**src/rtl/bitcount_exec_unit.sv**
```systemverilog
`default_nettype none
// ============================================================================
//  Module      : bitcount_exec_unit
//  Description : Multi-cycle CLZ / CTZ / CPOP execute unit. The latched
//                operand is scanned one chunk per cycle, MSB-first. CTZ is
//                handled as CLZ of the bit-reversed operand. Latency is fixed:
//                done pulses in the cycle after edge E+N+1 for a start
//                accepted at edge E.
//                Build option: define BITCOUNT_WIDE_CHUNK_EN for 4-bit chunks
//                (N=8); otherwise 1-bit chunks (N=32).
//  Revision    : 1.0 - initial release
// ============================================================================
module bitcount_exec_unit (
    input  logic        clk,
    input  logic        rst_n,
    input  logic        start,
    input  logic [3:0]  alu_control,
    input  logic [31:0] src_a,
    input  logic        flush,
    output logic        busy,
    output logic        done,
    output logic [31:0] result,
    output logic        stall
);

`ifdef BITCOUNT_WIDE_CHUNK_EN
    localparam int c_W = 4;
`else
    localparam int c_W = 1;
`endif
    localparam logic [5:0] c_N        = 6'(32 / c_W);
    localparam logic [3:0] c_ALU_CLZ  = 4'b0111;
    localparam logic [3:0] c_ALU_CTZ  = 4'b0110;
    localparam logic [3:0] c_ALU_CPOP = 4'b1000;

    typedef enum logic [1:0] {
        S_IDLE = 2'd0,
        S_RUN  = 2'd1,
        S_DONE = 2'd2
    } state_t;

    state_t           r_state;
    state_t           w_next;
    logic [31:0]      r_op;
    logic             r_pop;
    logic             r_found;
    logic [5:0]       r_count;
    logic [5:0]       r_idx;
    logic [5:0]       r_result;
    logic [31:0]      w_src_rev;
    logic             w_legal;
    logic             w_accept;
    logic [c_W-1:0]   w_chunk;
    logic [5:0]       w_lz;
    logic [5:0]       w_pop;
    logic             w_seen;

    // Bit-reversed operand so that CTZ reuses the MSB-first leading-zero scan
    genvar gi;
    generate
        for (gi = 0; gi < 32; gi++) begin : g_rev
            assign w_src_rev[gi] = src_a[31-gi];
        end
    endgenerate

    assign w_legal  = (alu_control == c_ALU_CLZ) || (alu_control == c_ALU_CTZ) ||
                      (alu_control == c_ALU_CPOP);
    assign w_accept = (r_state == S_IDLE) && start && w_legal && !flush;
    assign w_chunk  = r_op[31 -: c_W];

    // Leading-zero count and population count of the chunk under examination
    always_comb begin
        w_lz   = 6'(c_W);
        w_pop  = 6'd0;
        w_seen = 1'b0;
        for (int i = c_W - 1; i >= 0; i--) begin
            if (w_chunk[i]) begin
                if (!w_seen) begin
                    w_lz = 6'(c_W - 1 - i);
                end
                w_seen = 1'b1;
                w_pop  = w_pop + 6'd1;
            end
        end
    end

    // State register
    always_ff @(posedge clk or negedge rst_n) begin
        if (!rst_n) begin
            r_state <= S_IDLE;
        end else begin
            r_state <= w_next;
        end
    end

    // Next-state logic; flush aborts from any state
    always_comb begin
        w_next = r_state;
        case (r_state)
            S_IDLE: if (w_accept) w_next = S_RUN;
            S_RUN: begin
                if (flush) begin
                    w_next = S_IDLE;
                end else if (r_idx == c_N) begin
                    w_next = S_DONE;
                end
            end
            S_DONE:  w_next = S_IDLE;
            default: w_next = S_IDLE;
        endcase
    end

    // Operand latch, per-chunk accumulation and final result capture.
    // The cycle with r_idx == N only publishes the count into the result.
    always_ff @(posedge clk or negedge rst_n) begin
        if (!rst_n) begin
            r_op     <= 32'd0;
            r_pop    <= 1'b0;
            r_found  <= 1'b0;
            r_count  <= 6'd0;
            r_idx    <= 6'd0;
            r_result <= 6'd0;
        end else if (w_accept) begin
            r_op    <= (alu_control == c_ALU_CTZ) ? w_src_rev : src_a;
            r_pop   <= (alu_control == c_ALU_CPOP);
            r_found <= 1'b0;
            r_count <= 6'd0;
            r_idx   <= 6'd0;
        end else if ((r_state == S_RUN) && !flush) begin
            if (r_idx < c_N) begin
                r_op  <= r_op << c_W;
                r_idx <= r_idx + 6'd1;
                if (r_pop) begin
                    r_count <= r_count + w_pop;
                end else if (!r_found) begin
                    r_count <= r_count + w_lz;
                    if (w_seen) begin
                        r_found <= 1'b1;
                    end
                end
            end else begin
                r_result <= r_count;
            end
        end
    end

    assign busy   = (r_state != S_IDLE);
    assign done   = (r_state == S_DONE);
    assign result = {26'd0, r_result};
    // Gated by rst_n so the hold request drops immediately during reset
    assign stall  = rst_n && (w_accept || (r_state == S_RUN));

endmodule
`default_nettype wire

```
**config.mk**
```make
export PLATFORM = asap7
export DESIGN_NAME = bitcount_exec_unit
export DESIGN_NICKNAME = d
export VERILOG_FILES = /design/src/rtl/bitcount_exec_unit.sv
export SDC_FILE = /design/constraint.sdc
export NUM_CORES = 1
export LEC_CHECK = 0
export BUFFER_PORTS_ARGS = -buffer_cell BUFx2_ASAP7_75t_R
export CORE_ASPECT_RATIO = 0.9
export CORE_UTILIZATION = 44
export CORNER = TC
export CTS_CLUSTER_DIAMETER = 20
export DETAILED_ROUTE_END_ITERATION = 7
export GPL_TIMING_DRIVEN = 0
export MAX_ROUTING_LAYER = M5
export PLACE_DENSITY_LB_ADDON = 0.15
export SLEW_MARGIN = 20
export SYNTH_ARGS = -nofsm -noshare
export SYNTH_HDL_FRONTEND = slang
export SYNTH_SLANG_ARGS = --single-unit
```
**constraint.sdc**
```tcl
# times in ps, capacitances in fF
create_clock -name clk -period 230 [get_ports clk]
set_input_delay 11.5 -clock clk [delete_from_list [all_inputs] [get_ports clk]]
set_output_delay 11.5 -clock clk [all_outputs]
set_load 1 [all_outputs]
```
* Yosys cells after proc, flatten, opt, wreduce, memory -nomap -nowiden *
Cells that the tools add are included.

word-level totals
  bits of input ports = 40
  logic and storage cells = 66
  bits in registers = 54
  output and inout bits = 35

cells by class
  reductions and logical operators = 18
  order comparisons = 1
  add/sub/neg operators = 3
  eq/ne operators = 10
  multiplexer cells = 25
  bitwise logic cells = 2

operator list
  operator             count
  $mux 32              4
  $mux 6               8
  $add 6x1->6          2
  $mux 1               9
  $reduce_and 3->1     3
  $eq 4x3->1 const B   2
  $add 6x1->6 const B  1
  $eq 6x6->1 const B   1
  $lt 6x6->1 const B   1
  $mux 2               3
  $reduce_bool 2->1    3
  $logic_and 1x1->1    5
  $eq 4x4->1 const B   1
  $pmux 2 s2           1
  $reduce_and 2->1     2
  $logic_or 1x1->1     3
  $ne 3x2->1 const B   1
  $ne 3x3->1 const B   1
  $eq 2x1->1 const B   1
  $eq 2x2->1 const B   1
  $logic_not 2->1      1
  $ne 2x1->1 const B   1
  $ne 2x2->1 const B   1
  $not 1->1            2
  $logic_not 1->1      1

* Longest topological paths before layout *
Gate-level depths: netlist of the first run.

  word-level depth = 7
  depth in mapped cells = 7

* Least setup slack after synthesis of the first run *
No wires, ideal clock.

  kind = reg-to-reg
  start point = reg r_state[1]
  end point = reg r_count[2]
  slack = -33.3 ps
  data required time = 211.3 ps
  arrival time = 244.6 ps
  library setup time = 18.7 ps
  period minus slack after synthesis = 263.3 ps
  stages on the path, launching flop included = 6
  cells stage by stage = DFFASRHQNx1 > INVx2 > OR4x2 > OR4x1 > XOR2x2 > AND2x2

on the way
  word-level cells in the longest chain between the ends = 6

ends and longest elaborated chain
  item                                                              RTL line  RTL
  start, declared                                                   42        state_t r_state;
  start signal, assigned                                            92        r_state <= w_next;
  $logic_not 2->1                                                   68        assign w_accept = (r_state == S_IDLE) && start && w_legal && !flush;
  $logic_and 1x1->1 (3 in a row)                                    68
  $ne 3x2->1 (no line) / $reduce_bool 2->1 (equally long branches)  -
  $reduce_and 3->1 (no line)                                        -
  end signal, assigned                                              134       r_count <= r_count + w_pop;
  end signal, assigned                                              136       r_count <= r_count + w_lz;
  end, declared                                                     47        logic [5:0] r_count;

Several ways; a longest one is shown, not always the timed one.
A chain may end at the register's enable or synchronous reset.

* Worst setup path in the final report of the first run *
  start point = reg r_state[1]
  end point = reg r_count[1]

The elaborated chain is that of the path after synthesis.

==> summary.md, run 1 <==
| Metric | Value |
|---|---|
| Status | `finished with violations` |
| Violated checks | `setup timing` |
| Worst skew pair latency | `60 ps` |
| Max Fclk | `3420 MHz` |
| Adder-Cell Fraction of Synth Area | `0%` |
| Largest net degree at the start of global routing | `56` |
| Bufs and invs on worst path | `3` |
| Final net count | `625` |
| Vias in the first global route | `3,851` |
| Post-route ant nets | `0` |
| CP max FO | `7` |
| Synth top area cells | `DFFASRHQNx1 41%, AOI21x1 8.2%, OA211x2 7.3%` |
| Leakage | `0.0639 µW` |
| Ant diodes | `0` |
| Finished Core Util | `61.2%` |
| CP Data Required Time | `275 ps` |
| Drt wl/cell | `1.68 µm` |
| Final worst path period share | `127%` |
| Largest delay share family, worst path | `simple AND/OR/NAND/NOR gates` |
| Clock transition at path regs | `32 ps` |
| Initial DRC Count | `88` |
| Delay of the slowest critical-path stage | `73 ps` |
| Final min period | `292 ps` |
| Final Setup Violations | `54` |
| Setup crit end kind | `register` |
| Die width | `13.2 µm` |
| Post-synth top cells | `54 x DFFASRHQNx1, 48 x INVx1, 40 x NAND2x1` |
| CTS root buffer | `BUFx4` |
| FILL cells | `644` |
| Drt total wl | `1.11 mm` |
| Simple-gate share of the synthesized area | `19.2%` |
| WP data arrival | `337 ps` |
| Post-DP HPWL | `739 µm` |
| RSZ-0062 raised after global routing | `yes` |
| Layout Area Growth over Synthesis | `37.3%` |
| Dominant cell by count in the synthesized netlist | `DFFASRHQNx1` |
| Sink Count | `54` |
| Slew @ Worst Pin | `70.5 ps` |
| Post-synthesis async set-or-reset flop share | `100%` |
| Sequential area share after synthesis | `41.1%` |
| Die area | `160 µm²` |
| CTS tree | `done` |
| Endpoints failing hold | `0` |
| Boundary Pins | `75` |
| Post-synthesis cell type count | `30` |
| Yosys warns | `1` |
| Dpl ws | `-54.9 ps` |
| Mapped Cells | `383` |
| Share of cells above drive strength 1 | `45.7%` |
| Final WS setup | `-62.2 ps` |
| Largest family of logic cells by synthesized area | `compound AO/OA/AOI/OAI gates` |
| Peak supply drop | `6.32 mV` |
| Setup crit start kind | `register` |
| Max transition margin | `78.0%` |
| GRT overflow | `0` |
| DRC viols | `0` |
| Compound-cell area share of the yosys netlist | `25.5%` |
| Placement Rows | `37` |
| Final Power | `934 µW` |
| First-pass GRT wire length | `1.78 mm` |
| CTS Buffer Depth | `2` |
| Cells along the critical path | `BUFx3, INVx2, OR4x2, BUFx3, OR3x1, XOR2x2, AND2x2` |
| Vias post-DR | `3,974` |
| Maxcap violations | `0` |
| Final GP Congestion | `0.555` |
| Initial DRT Pass Iterations | `4` |
| Post-Route Setup TNS | `-2105 ps` |
| Avg Vias per Cell | `6.02` |
| Post-synth top area cell | `DFFASRHQNx1` |
| Worst-path cell with the longest stage delay | `DFFASRHQNx1` |
| Clock skew | `4.26 ps` |
| Critical path type | `reg2reg` |
| Port Buffers | `48` |
| Crit path top cell by count | `BUFx3` |
| Mean Syn Cell Area | `0.130 µm²` |
| GRT Overall Usage | `11.1%` |
| Primary FF master, synth | `DFFASRHQNx1` |
| Slew Limit Fails | `0` |
| Core area | `112 µm²` |
| Inserted Clock Buffers | `5` |
| H-tree depth | `2` |
| Mapped Area | `49.8 µm²` |
| XOR/XNOR Fraction of Synth Area | `1.61%` |
| Flops & latches, synth | `54` |
| Top cell type's share of synthesized area | `41.1%` |
| Die height | `12.1 µm` |
| Power per cell area | `13,700 nW/µm²` |
| Hold WS | `1.49 ps` |
| Initial Util | `44.6%` |
| Min-Delay Path Class | `in2async` |
## stage by stage
step / cell area, µm² / cells
after CTS: 66.1 / 649
after global routing: 68.4 / 660
after global placement: 59.0 / 583
final: 68.4 / 660
after detailed placement: 59.0 / 583
after floorplan: 53.4 / 461
## registers in the layout (all words and copies together) (netlist names)
register  flops
r_found       1
r_op         32
r_state       2
r_pop         1
r_result      6
r_count       6
r_idx         6
## power breakdown
part / internal (µW) / switching, µW
Sequential: 401 / 68.3
Clock: 45.9 / 93.5
Combinational: 185 / 141
## final timing paths
kind                                startpoint         end  slack [ps]  depth (start not counted)
worst max-delay path                r_state[1]  r_count[1]         -62                          7
worst min-delay path                     rst_n  r_count[1]           1                          4
worst max register to register      r_state[1]  r_count[1]         -62                          7
worst min register to register         r_found     r_found          57                          1
max in group asynchronous                rst_n    r_op[22]         190                          5
min in group clk                alu_control[3]    r_op[31]           3                          5
## final cells by class
class,instances,area [µm²],area share [%]
Tap cell,74,2.16,3.16
Tie cell,80,3.50,5.12
Multi-Input combinational cell,229,24.2,35.4
Sequential cell,54,20.5,29.9
Inverter,49,2.20,3.22
Clock buffer,5,0.510,0.747
Buffer,46,4.68,6.85
Clock inverter,3,0.248,0.363
Timing Repair Buffer,120,10.4,15.2
## cell families (layout without fill, tap and decap cells)
group	count (synthesis)	in the layout
compound gates	118	118
xor+xnor	5	5
buf+inv	98	223
flops	54	54
other cells	2	80
simple gates	106	106
## cells in the final DEF (no fill, tap or decap), types with 3 or more instances in the layout
| master | count |
|---|---|
| INVx1 | 47 |
| OA211x2 | 31 |
| DFFASRHQNx1 | 54 |
| OR3x1 | 6 |
| BUFx3 | 16 |
| BUFx4 | 5 |
| NAND2x1 | 38 |
| AND3x1 | 6 |
| TIELOx1 | 26 |
| BUFx6f | 23 |
| AND2x4 | 17 |
| XOR2x2 | 5 |
| AOI21x1 | 35 |
| NAND2x2 | 3 |
| BUFx2 | 121 |
| OAI21x1 | 8 |
| BUFx12f | 5 |
| OR4x1 | 6 |
| TIEHIx1 | 54 |
| AND2x2 | 20 |
| AO21x1 | 33 |
| INVx4 | 3 |
| OA21x2 | 10 |
## routing by layer
layer  part of all wire (%)  wire, µm  GRT usage [%]  vias to the layer above
M1                        -         -              -                     1560
M2                       40       441           19.1                     2176
M3                       50       557           18.3                      188
M4                      6.9        77           1.95                       50
M5                      3.0        33           1.75                        0
M6                        0         0              -                        0
M7                        0         0              -                        -
## tightest hold or removal path, cell delays in order
cell and delay [ps]:
BUFx2 13, BUFx2 15, BUFx2 18, BUFx2 39
## repair_timing
item,in CTS,in global routing
hold buffers,39,4
endpoints found under the hold margin,35,17
pin swaps,25,15
cloned,7,1
setup buffers,12,9
setup endpoints to repair,53,54
resized for setup,49,25
Note: power is estimated with default switching activity, not from simulation.
==> run 2, diff against run 1 <==
Settings changed: RECOVER_POWER set to 50.
==> summary.md, run 2 (synthesized netlist as in run 1, its figures left out) <==
| Metric | Value |
|---|---|
| CP Data Required Time | `275 ps (about the same)` |
| Highest-count cells in the layout ignoring fill and taps | `123 x BUFx2, 54 x DFFASRHQNx1, 54 x TIEHIx1, 47 x INVx1, 38 x NAND2x1` |
| Initial Util | `44.6% (unchanged)` |
| CTS Buffer Depth | `2 (unchanged)` |
| FILL cells | `646 (+0.31%)` |
| Largest register by flop count | `r_op` |
| Net Sw Power | `303 µW (about the same)` |
| P_int | `630 µW (-0.26%)` |
| CTS root buffer | `BUFx4` |
| Commonest non-fill, non-tap cell in the layout | `BUFx2` |
| Dpl ws | `-54.9 ps (unchanged)` |
| H-tree depth | `2 (unchanged)` |
| Maxcap violations | `0 (unchanged)` |
| GRT overflow | `0 (unchanged)` |
| Post-route ant nets | `0 (unchanged)` |
| Placement Rows | `37 (unchanged)` |
| Combinational Power Share | `34.7% (-0.2 points)` |
| Top Metal Used | `M5` |
| Ant diodes | `0 (unchanged)` |
| Drt total wl | `1.11 mm (+0.18%)` |
| DR WL M3 | `562 µm (+0.90%)` |
| Die area | `160 µm² (unchanged)` |
| Final min period | `293 ps (+0.656 ps)` |
| Share of cells above drive strength 1 | `45.7% (unchanged)` |
| Status | `finished with violations` |
| Initial DRT Pass Iterations | `4 (unchanged)` |
| First-pass GRT wire length | `1.78 mm (unchanged)` |
| Inserted Clock Buffers | `5 (unchanged)` |
| Max transition margin | `67.1% (-11 points)` |
| Finished Core Util | `60.9% (-0.29 points)` |
| Endpoints failing hold | `0 (unchanged)` |
| Final GP Congestion | `0.555 (unchanged)` |
| Boundary Pins | `75 (unchanged)` |
| Max Fclk | `3420 MHz (-0.22%)` |
| Clock transition at path regs | `32 ps (about the same)` |
| Core area | `112 µm² (unchanged)` |
| M4 WL post-DR | `76 µm (-1.3%)` |
| Violated checks | `setup timing` |
| Leakage | `0.0633 µW (-0.91%)` |
| M2 wire length | `439 µm (-0.45%)` |
| Slew @ Worst Pin | `105 ps (+34.7 ps)` |
| Flop-to-flop setup slack | `-63 ps (about the same)` |
| Layout Area Growth over Synthesis | `36.7%` |
| Die height | `12.1 µm (unchanged)` |
| R2R cell count | `7 (unchanged)` |
| Vias post-DR | `4,020 (+1.2%)` |
| Drt wl/cell | `1.68 µm (+0.18%)` |
| Peak supply drop | `6.33 mV (+0.14%)` |
| DRC viols | `0 (unchanged)` |
| Sink Count | `54 (unchanged)` |
| RSZ-0062 raised after global routing | `yes` |
| Critical Path Start | `r_state[1]` |
| Part of the power in the clock network | `15.0% (about the same)` |
| Worst skew pair latency | `60 ps (about the same)` |
| Setup crit end kind | `register` |
| Post-DP HPWL | `739 µm (unchanged)` |
| Initial DRC Count | `78 (-11%)` |
| Power per cell area | `13,700 nW/µm² (+0.30%)` |
| Max reg flops | `32 (unchanged)` |
| Clock skew | `4.40 ps (+0.139 ps)` |
| Min-Delay Path Class | `in2async` |
| Vias in the first global route | `3,851 (unchanged)` |
| Avg Vias per Cell | `6.09 (+1.2%)` |
| Sw Ratio | `32.5% (+0.062 points)` |
| Largest net degree at the start of global routing | `56 (unchanged)` |
| R2r startpoint | `r_state[1]` |
| End of the critical path | `r_count[1]` |
| CTS tree | `done` |
| Final Setup Violations | `54 (unchanged)` |
| CP max FO | `7 (unchanged)` |
| Final worst path period share | `127% (+0.29 points)` |
| Port Buffers | `48 (unchanged)` |
| Sequential power share | `50.3% (about the same)` |
| GRT Overall Usage | `11.1% (unchanged)` |
| Setup crit start kind | `register` |
| Final WS setup | `-62.8 ps (-0.656 ps)` |
| R2R Path End | `r_count[1]` |
| Die width | `13.2 µm (unchanged)` |
| Slew Limit Fails | `0 (unchanged)` |
| WP data arrival | `338 ps (about the same)` |
| Critical path type | `reg2reg` |
| Final net count | `625 (unchanged)` |
-- run 2: cell types whose count changed in the layout (fill, tap and decap cells not counted) --
| cell | previous run | this run |
|---|---|---|
| BUFx10 | 1 | 0 |
| BUFx12f | 5 | 4 |
| BUFx2 | 121 | 123 |
-- run 2: repair_timing --
action	4_1_cts	5_1_grt
resized for setup	49	25
setup buffers	12	9
endpoints found under the hold margin	35	17
pin swaps	25	15
cloned	7	1
setup endpoints to repair	53	54
hold buffers	39	4
-- run 2: layer usage --
| metal | track usage, % | vias to the layer above |
|---|---|---|
| M7 | - | - |
| M6 | - | 0 |
| M5 | 1.75 | 0 |
| M4 | 1.95 | 50 |
| M3 | 18.3 | 194 |
| M2 | 19.1 | 2216 |
| M1 | - | 1560 |
-- run 2: cell type report --
cell class / instances / area [µm²] / area share, %
Tie cell: 80 / 3.50 / 5.14
Timing Repair Buffer: 120 / 10.1 / 14.8
Clock buffer: 5 / 0.510 / 0.750
Buffer: 46 / 4.68 / 6.88
Sequential cell: 54 / 20.5 / 30.1
Tap cell: 74 / 2.16 / 3.17
Inverter: 49 / 2.20 / 3.24
Clock inverter: 3 / 0.248 / 0.364
Multi-Input combinational cell: 229 / 24.2 / 35.5
-- run 2: worst max-delay path, cell delays in order (launching register included) --
cell and delay (ps):
DFFASRHQNx1 73, BUFx3 28, INVx2 8, OR4x2 55, BUFx3 27, OR3x1 31, XOR2x2 35, AND2x2 19
-- run 2: worst min path at each step --
stage              startpoint    endpoint  slack, ps  depth (start not counted)
6_report                rst_n  r_count[1]          1                          4
5_1_grt        alu_control[3]    r_op[31]          3                          5
4_1_cts                 flush  r_state[0]        0.3                          4
3_5_place_dp            flush  r_state[1]         49                          3
3_3_place_gp            flush  r_state[1]         47                          3
2_1_floorplan           rst_n  r_count[0]        -10                          0
-- run 2: power by group through the flow --
| stage | Clock (µW) | Sequential, µW | Combinational [µW] |
|---|---|---|---|
| after CTS | 141 | 463 | 318 |
| after floorplan | 0 | 461 | 239 |
| after global routing | 150 | 477 | 341 |
| after detailed placement | 0 | 471 | 295 |
| after global placement | 0 | 469 | 292 |
| final | 140 | 469 | 324 |
-- run 2: metrics by stage --
step / cells / power, µW / hold WS, ps / instance area [µm²] / TNS (ps)
2_1_floorplan: 461 / 700 / -9.66 / 53.4 / -922
3_3_place_gp: 583 / 761 / 46.6 / 59.0 / -1680
3_5_place_dp: 583 / 766 / 48.5 / 59.0 / -1773
4_1_cts: 649 / 922 / 0.323 / 66.1 / -1993
5_1_grt: 660 / 967 / 3.07 / 68.0 / -2356
6_report: 660 / 933 / 1.31 / 68.0 / -2125
==> run 3, diff against run 2 <==
==> constraint.sdc (replaced) <==
# times in ps, capacitances in fF
create_clock -name clk -period 230 [get_ports clk]
set_input_delay 34.5 -clock clk [delete_from_list [all_inputs] [get_ports clk]]
set_output_delay 34.5 -clock clk [all_outputs]
set_load 1 [all_outputs]
==> summary.md, run 3 (synthesized netlist as in run 1, its figures left out) <==
| Metric | Value |
|---|---|
| Hold WS | `1.67 ps (+0.365 ps)` |
| Die width | `13.2 µm (unchanged)` |
| Drt wl/cell | `1.72 µm (+2.1%)` |
| Worst Hold Path EP | `r_state[1]` |
| Vias post-DR | `3,798 (-5.5%)` |
| Part of the power in the clock network | `15.7% (+0.7 points)` |
| Initial DRC Count | `67 (-14%)` |
| Layout Area Growth over Synthesis | `29.6%` |
| DP Area | `59.3 µm² (+0.44%)` |
| Final WS setup | `-85.8 ps (-22.9 ps)` |
| Final worst path period share | `137% (+10 points)` |
| Clock skew | `4.39 ps (-0.0135 ps)` |
| P_int | `631 µW (+0.21%)` |
| M4 WL post-DR | `83 µm (+9.2%)` |
| R2r startpoint | `r_state[1]` |
| Slew Limit Fails | `0 (unchanged)` |
| Cells along the critical path | `NAND2x2, OR3x2, AOI21x1, BUFx6f, AO21x1, AND2x2, BUFx3` |
| CP Data Required Time | `196 ps (-80 ps)` |
| Violated checks | `setup timing` |
| Share of cells above drive strength 1 | `41.4% (-4.3 points)` |
| R2R Path End | `r_idx[3]` |
| Largest net degree at the start of global routing | `56 (unchanged)` |
| Post-route ant nets | `0 (unchanged)` |
| DR WL M3 | `509 µm (-9.4%)` |
| Inserted Clock Buffers | `5 (unchanged)` |
| CTS root buffer | `BUFx4` |
| Highest-count cells in the layout ignoring fill and taps | `83 x BUFx2, 54 x DFFASRHQNx1, 54 x TIEHIx1, 48 x INVx1, 40 x NAND2x1` |
| Maxcap violations | `0 (unchanged)` |
| RSZ-0062 raised after global routing | `yes` |
| GRT Overall Usage | `10.7% (-0.36 points)` |
| Leakage | `0.0588 µW (-7.1%)` |
| Combinational Power Share | `33.9% (-0.8 points)` |
| Endpoints failing hold | `0 (unchanged)` |
| Slew @ Worst Pin | `79.1 ps (-26.2 ps)` |
| Hold Path Origin | `flush` |
| R2R cell count | `7 (unchanged)` |
| Final Power | `918 µW (-1.5%)` |
| CP max FO | `2 (-5)` |
| Critical path type | `reg2out` |
| Avg Vias per Cell | `6.11 (+0.25%)` |
| Placement Rows | `37 (unchanged)` |
| Commonest non-fill, non-tap cell in the layout | `BUFx2` |
| Boundary Pins | `75 (unchanged)` |
| Peak supply drop | `6.45 mV (+1.9%)` |
| Max Fclk | `3170 MHz (-7.3%)` |
| GRT overflow | `0 (unchanged)` |
| Net Sw Power | `287 µW (-5.2%)` |
| Max reg flops | `32 (unchanged)` |
| Largest register by flop count | `r_op` |
| Drt total wl | `1.07 mm (-3.8%)` |
| Setup crit start kind | `register` |
| Max transition margin | `75.3% (+8.2 points)` |
| Post-DP HPWL | `737 µm (-0.34%)` |
| Worst skew pair latency | `60 ps (about the same)` |
| Die area | `160 µm² (unchanged)` |
| Hold Crit Depth | `3` |
| Flop-to-flop setup slack | `-65 ps (-2 ps)` |
| H-tree depth | `2 (unchanged)` |
| First-pass GRT wire length | `1.71 mm (-3.8%)` |
| Die height | `12.1 µm (unchanged)` |
| Clock transition at path regs | `29 ps (-3 ps)` |
| Worst-path cell with the longest stage delay | `DFFASRHQNx1` |
| Port Buffers | `48 (unchanged)` |
| Power per cell area | `14,200 nW/µm² (+3.8%)` |
| Final Setup Violations | `52 (-3.7%)` |
| Vias in the first global route | `3,580 (-7.0%)` |
| Final net count | `588 (-5.9%)` |
| Delay of the slowest critical-path stage | `74 ps (about the same)` |
| Min-Delay Path Class | `in2reg` |
| Final GP Congestion | `0.579 (+4.2%)` |
| Ant diodes | `0 (unchanged)` |
| Core area | `112 µm² (unchanged)` |
| Status | `finished with violations` |
| Initial Util | `44.6% (unchanged)` |
| WP data arrival | `281 ps (-57 ps)` |
| Design area | `64.5 µm² (-5.2%)` |
| M2 wire length | `435 µm (-0.91%)` |
| Final min period | `316 ps (+22.9 ps)` |
| Sequential power share | `50.4% (about the same)` |
| Finished Core Util | `57.8% (-3.2 points)` |
| DRC viols | `0 (unchanged)` |
| Sw Ratio | `31.3% (-1.2 points)` |
| CTS tree | `done` |
| Initial DRT Pass Iterations | `3 (-1)` |
| Sink Count | `54 (unchanged)` |
| CTS Buffer Depth | `2 (unchanged)` |
| Setup crit end kind | `primary output` |
[run 3: area by class of cell]
| type | count | area (µm²) |
|---|---|---|
| clock buffers | 6 | 0.685 |
| plain buffers | 46 | 4.52 |
| well taps | 74 | 2.16 |
| tie cells | 80 | 3.50 |
| clock inverters | 1 | 0.0729 |
| inverters | 49 | 2.17 |
| multi-input cells | 229 | 23.1 |
| flip-flops and latches | 54 | 20.5 |
| repair buffers | 83 | 7.86 |
| fillers | 647 | 47.2 |
[run 3: worst max-delay path by stage]
stage / start / slack, ps / to / depth (start not counted)
global route: r_state[1] / -96 / stall / 7
global placement: r_state[1] / -80 / stall / 7
CTS: r_state[0] / -87 / stall / 7
detailed placement: r_state[1] / -81 / stall / 7
finish: r_state[0] / -86 / stall / 7
floorplan: r_state[1] / -39 / stall / 6
[run 3: through the flow]
step / worst slack, ps / setup TNS, ps / cells
2_1_floorplan: -39.0 / -867 / 461
3_3_place_gp: -79.7 / -1726 / 583
6_report: -85.8 / -2396 / 622
4_1_cts: -86.7 / -2209 / 610
5_1_grt: -95.7 / -2668 / 622
3_5_place_dp: -80.8 / -1813 / 583
[run 3: power groups by stage]
stage	sequential, µW	combinational (µW)	clock [µW]
after floorplan	461	240	0
after global placement	470	292	0
after detailed placement	472	296	0
after CTS	463	306	145
after global routing	469	329	154
final	463	311	144
[run 3: worst max-delay path, delay by kind of cell (launching register included)]
| kind | cells | cell delay [ps] |
|---|---|---|
| flip-flops | 1 | 74 |
| AND/OR/NAND/NOR | 3 | 72 |
| buffers and inverters | 2 | 38 |
| AO/OA/AOI/OAI | 2 | 36 |
[run 3: metal layers]
layer	GRT usage, %	up-vias	share of wire (%)
M7	-	-	0
M6	-	0	0
M5	2.52	0	3.7
M4	2.02	42	7.8
M3	16.3	223	48
M2	19.4	2048	41
M1	-	1485	-
[run 3: repair_timing]
| item | 4_1_cts | 5_1_grt |
|---|---|---|
| setup buffers | 16 | 10 |
| hold buffers | 0 | 3 |
| endpoints found under the hold margin | 0 | 15 |
| pin swaps | 18 | 15 |
| setup endpoints to repair | 54 | 54 |
| gates cloned | 5 | 2 |
| resized for setup | 29 | 10 |
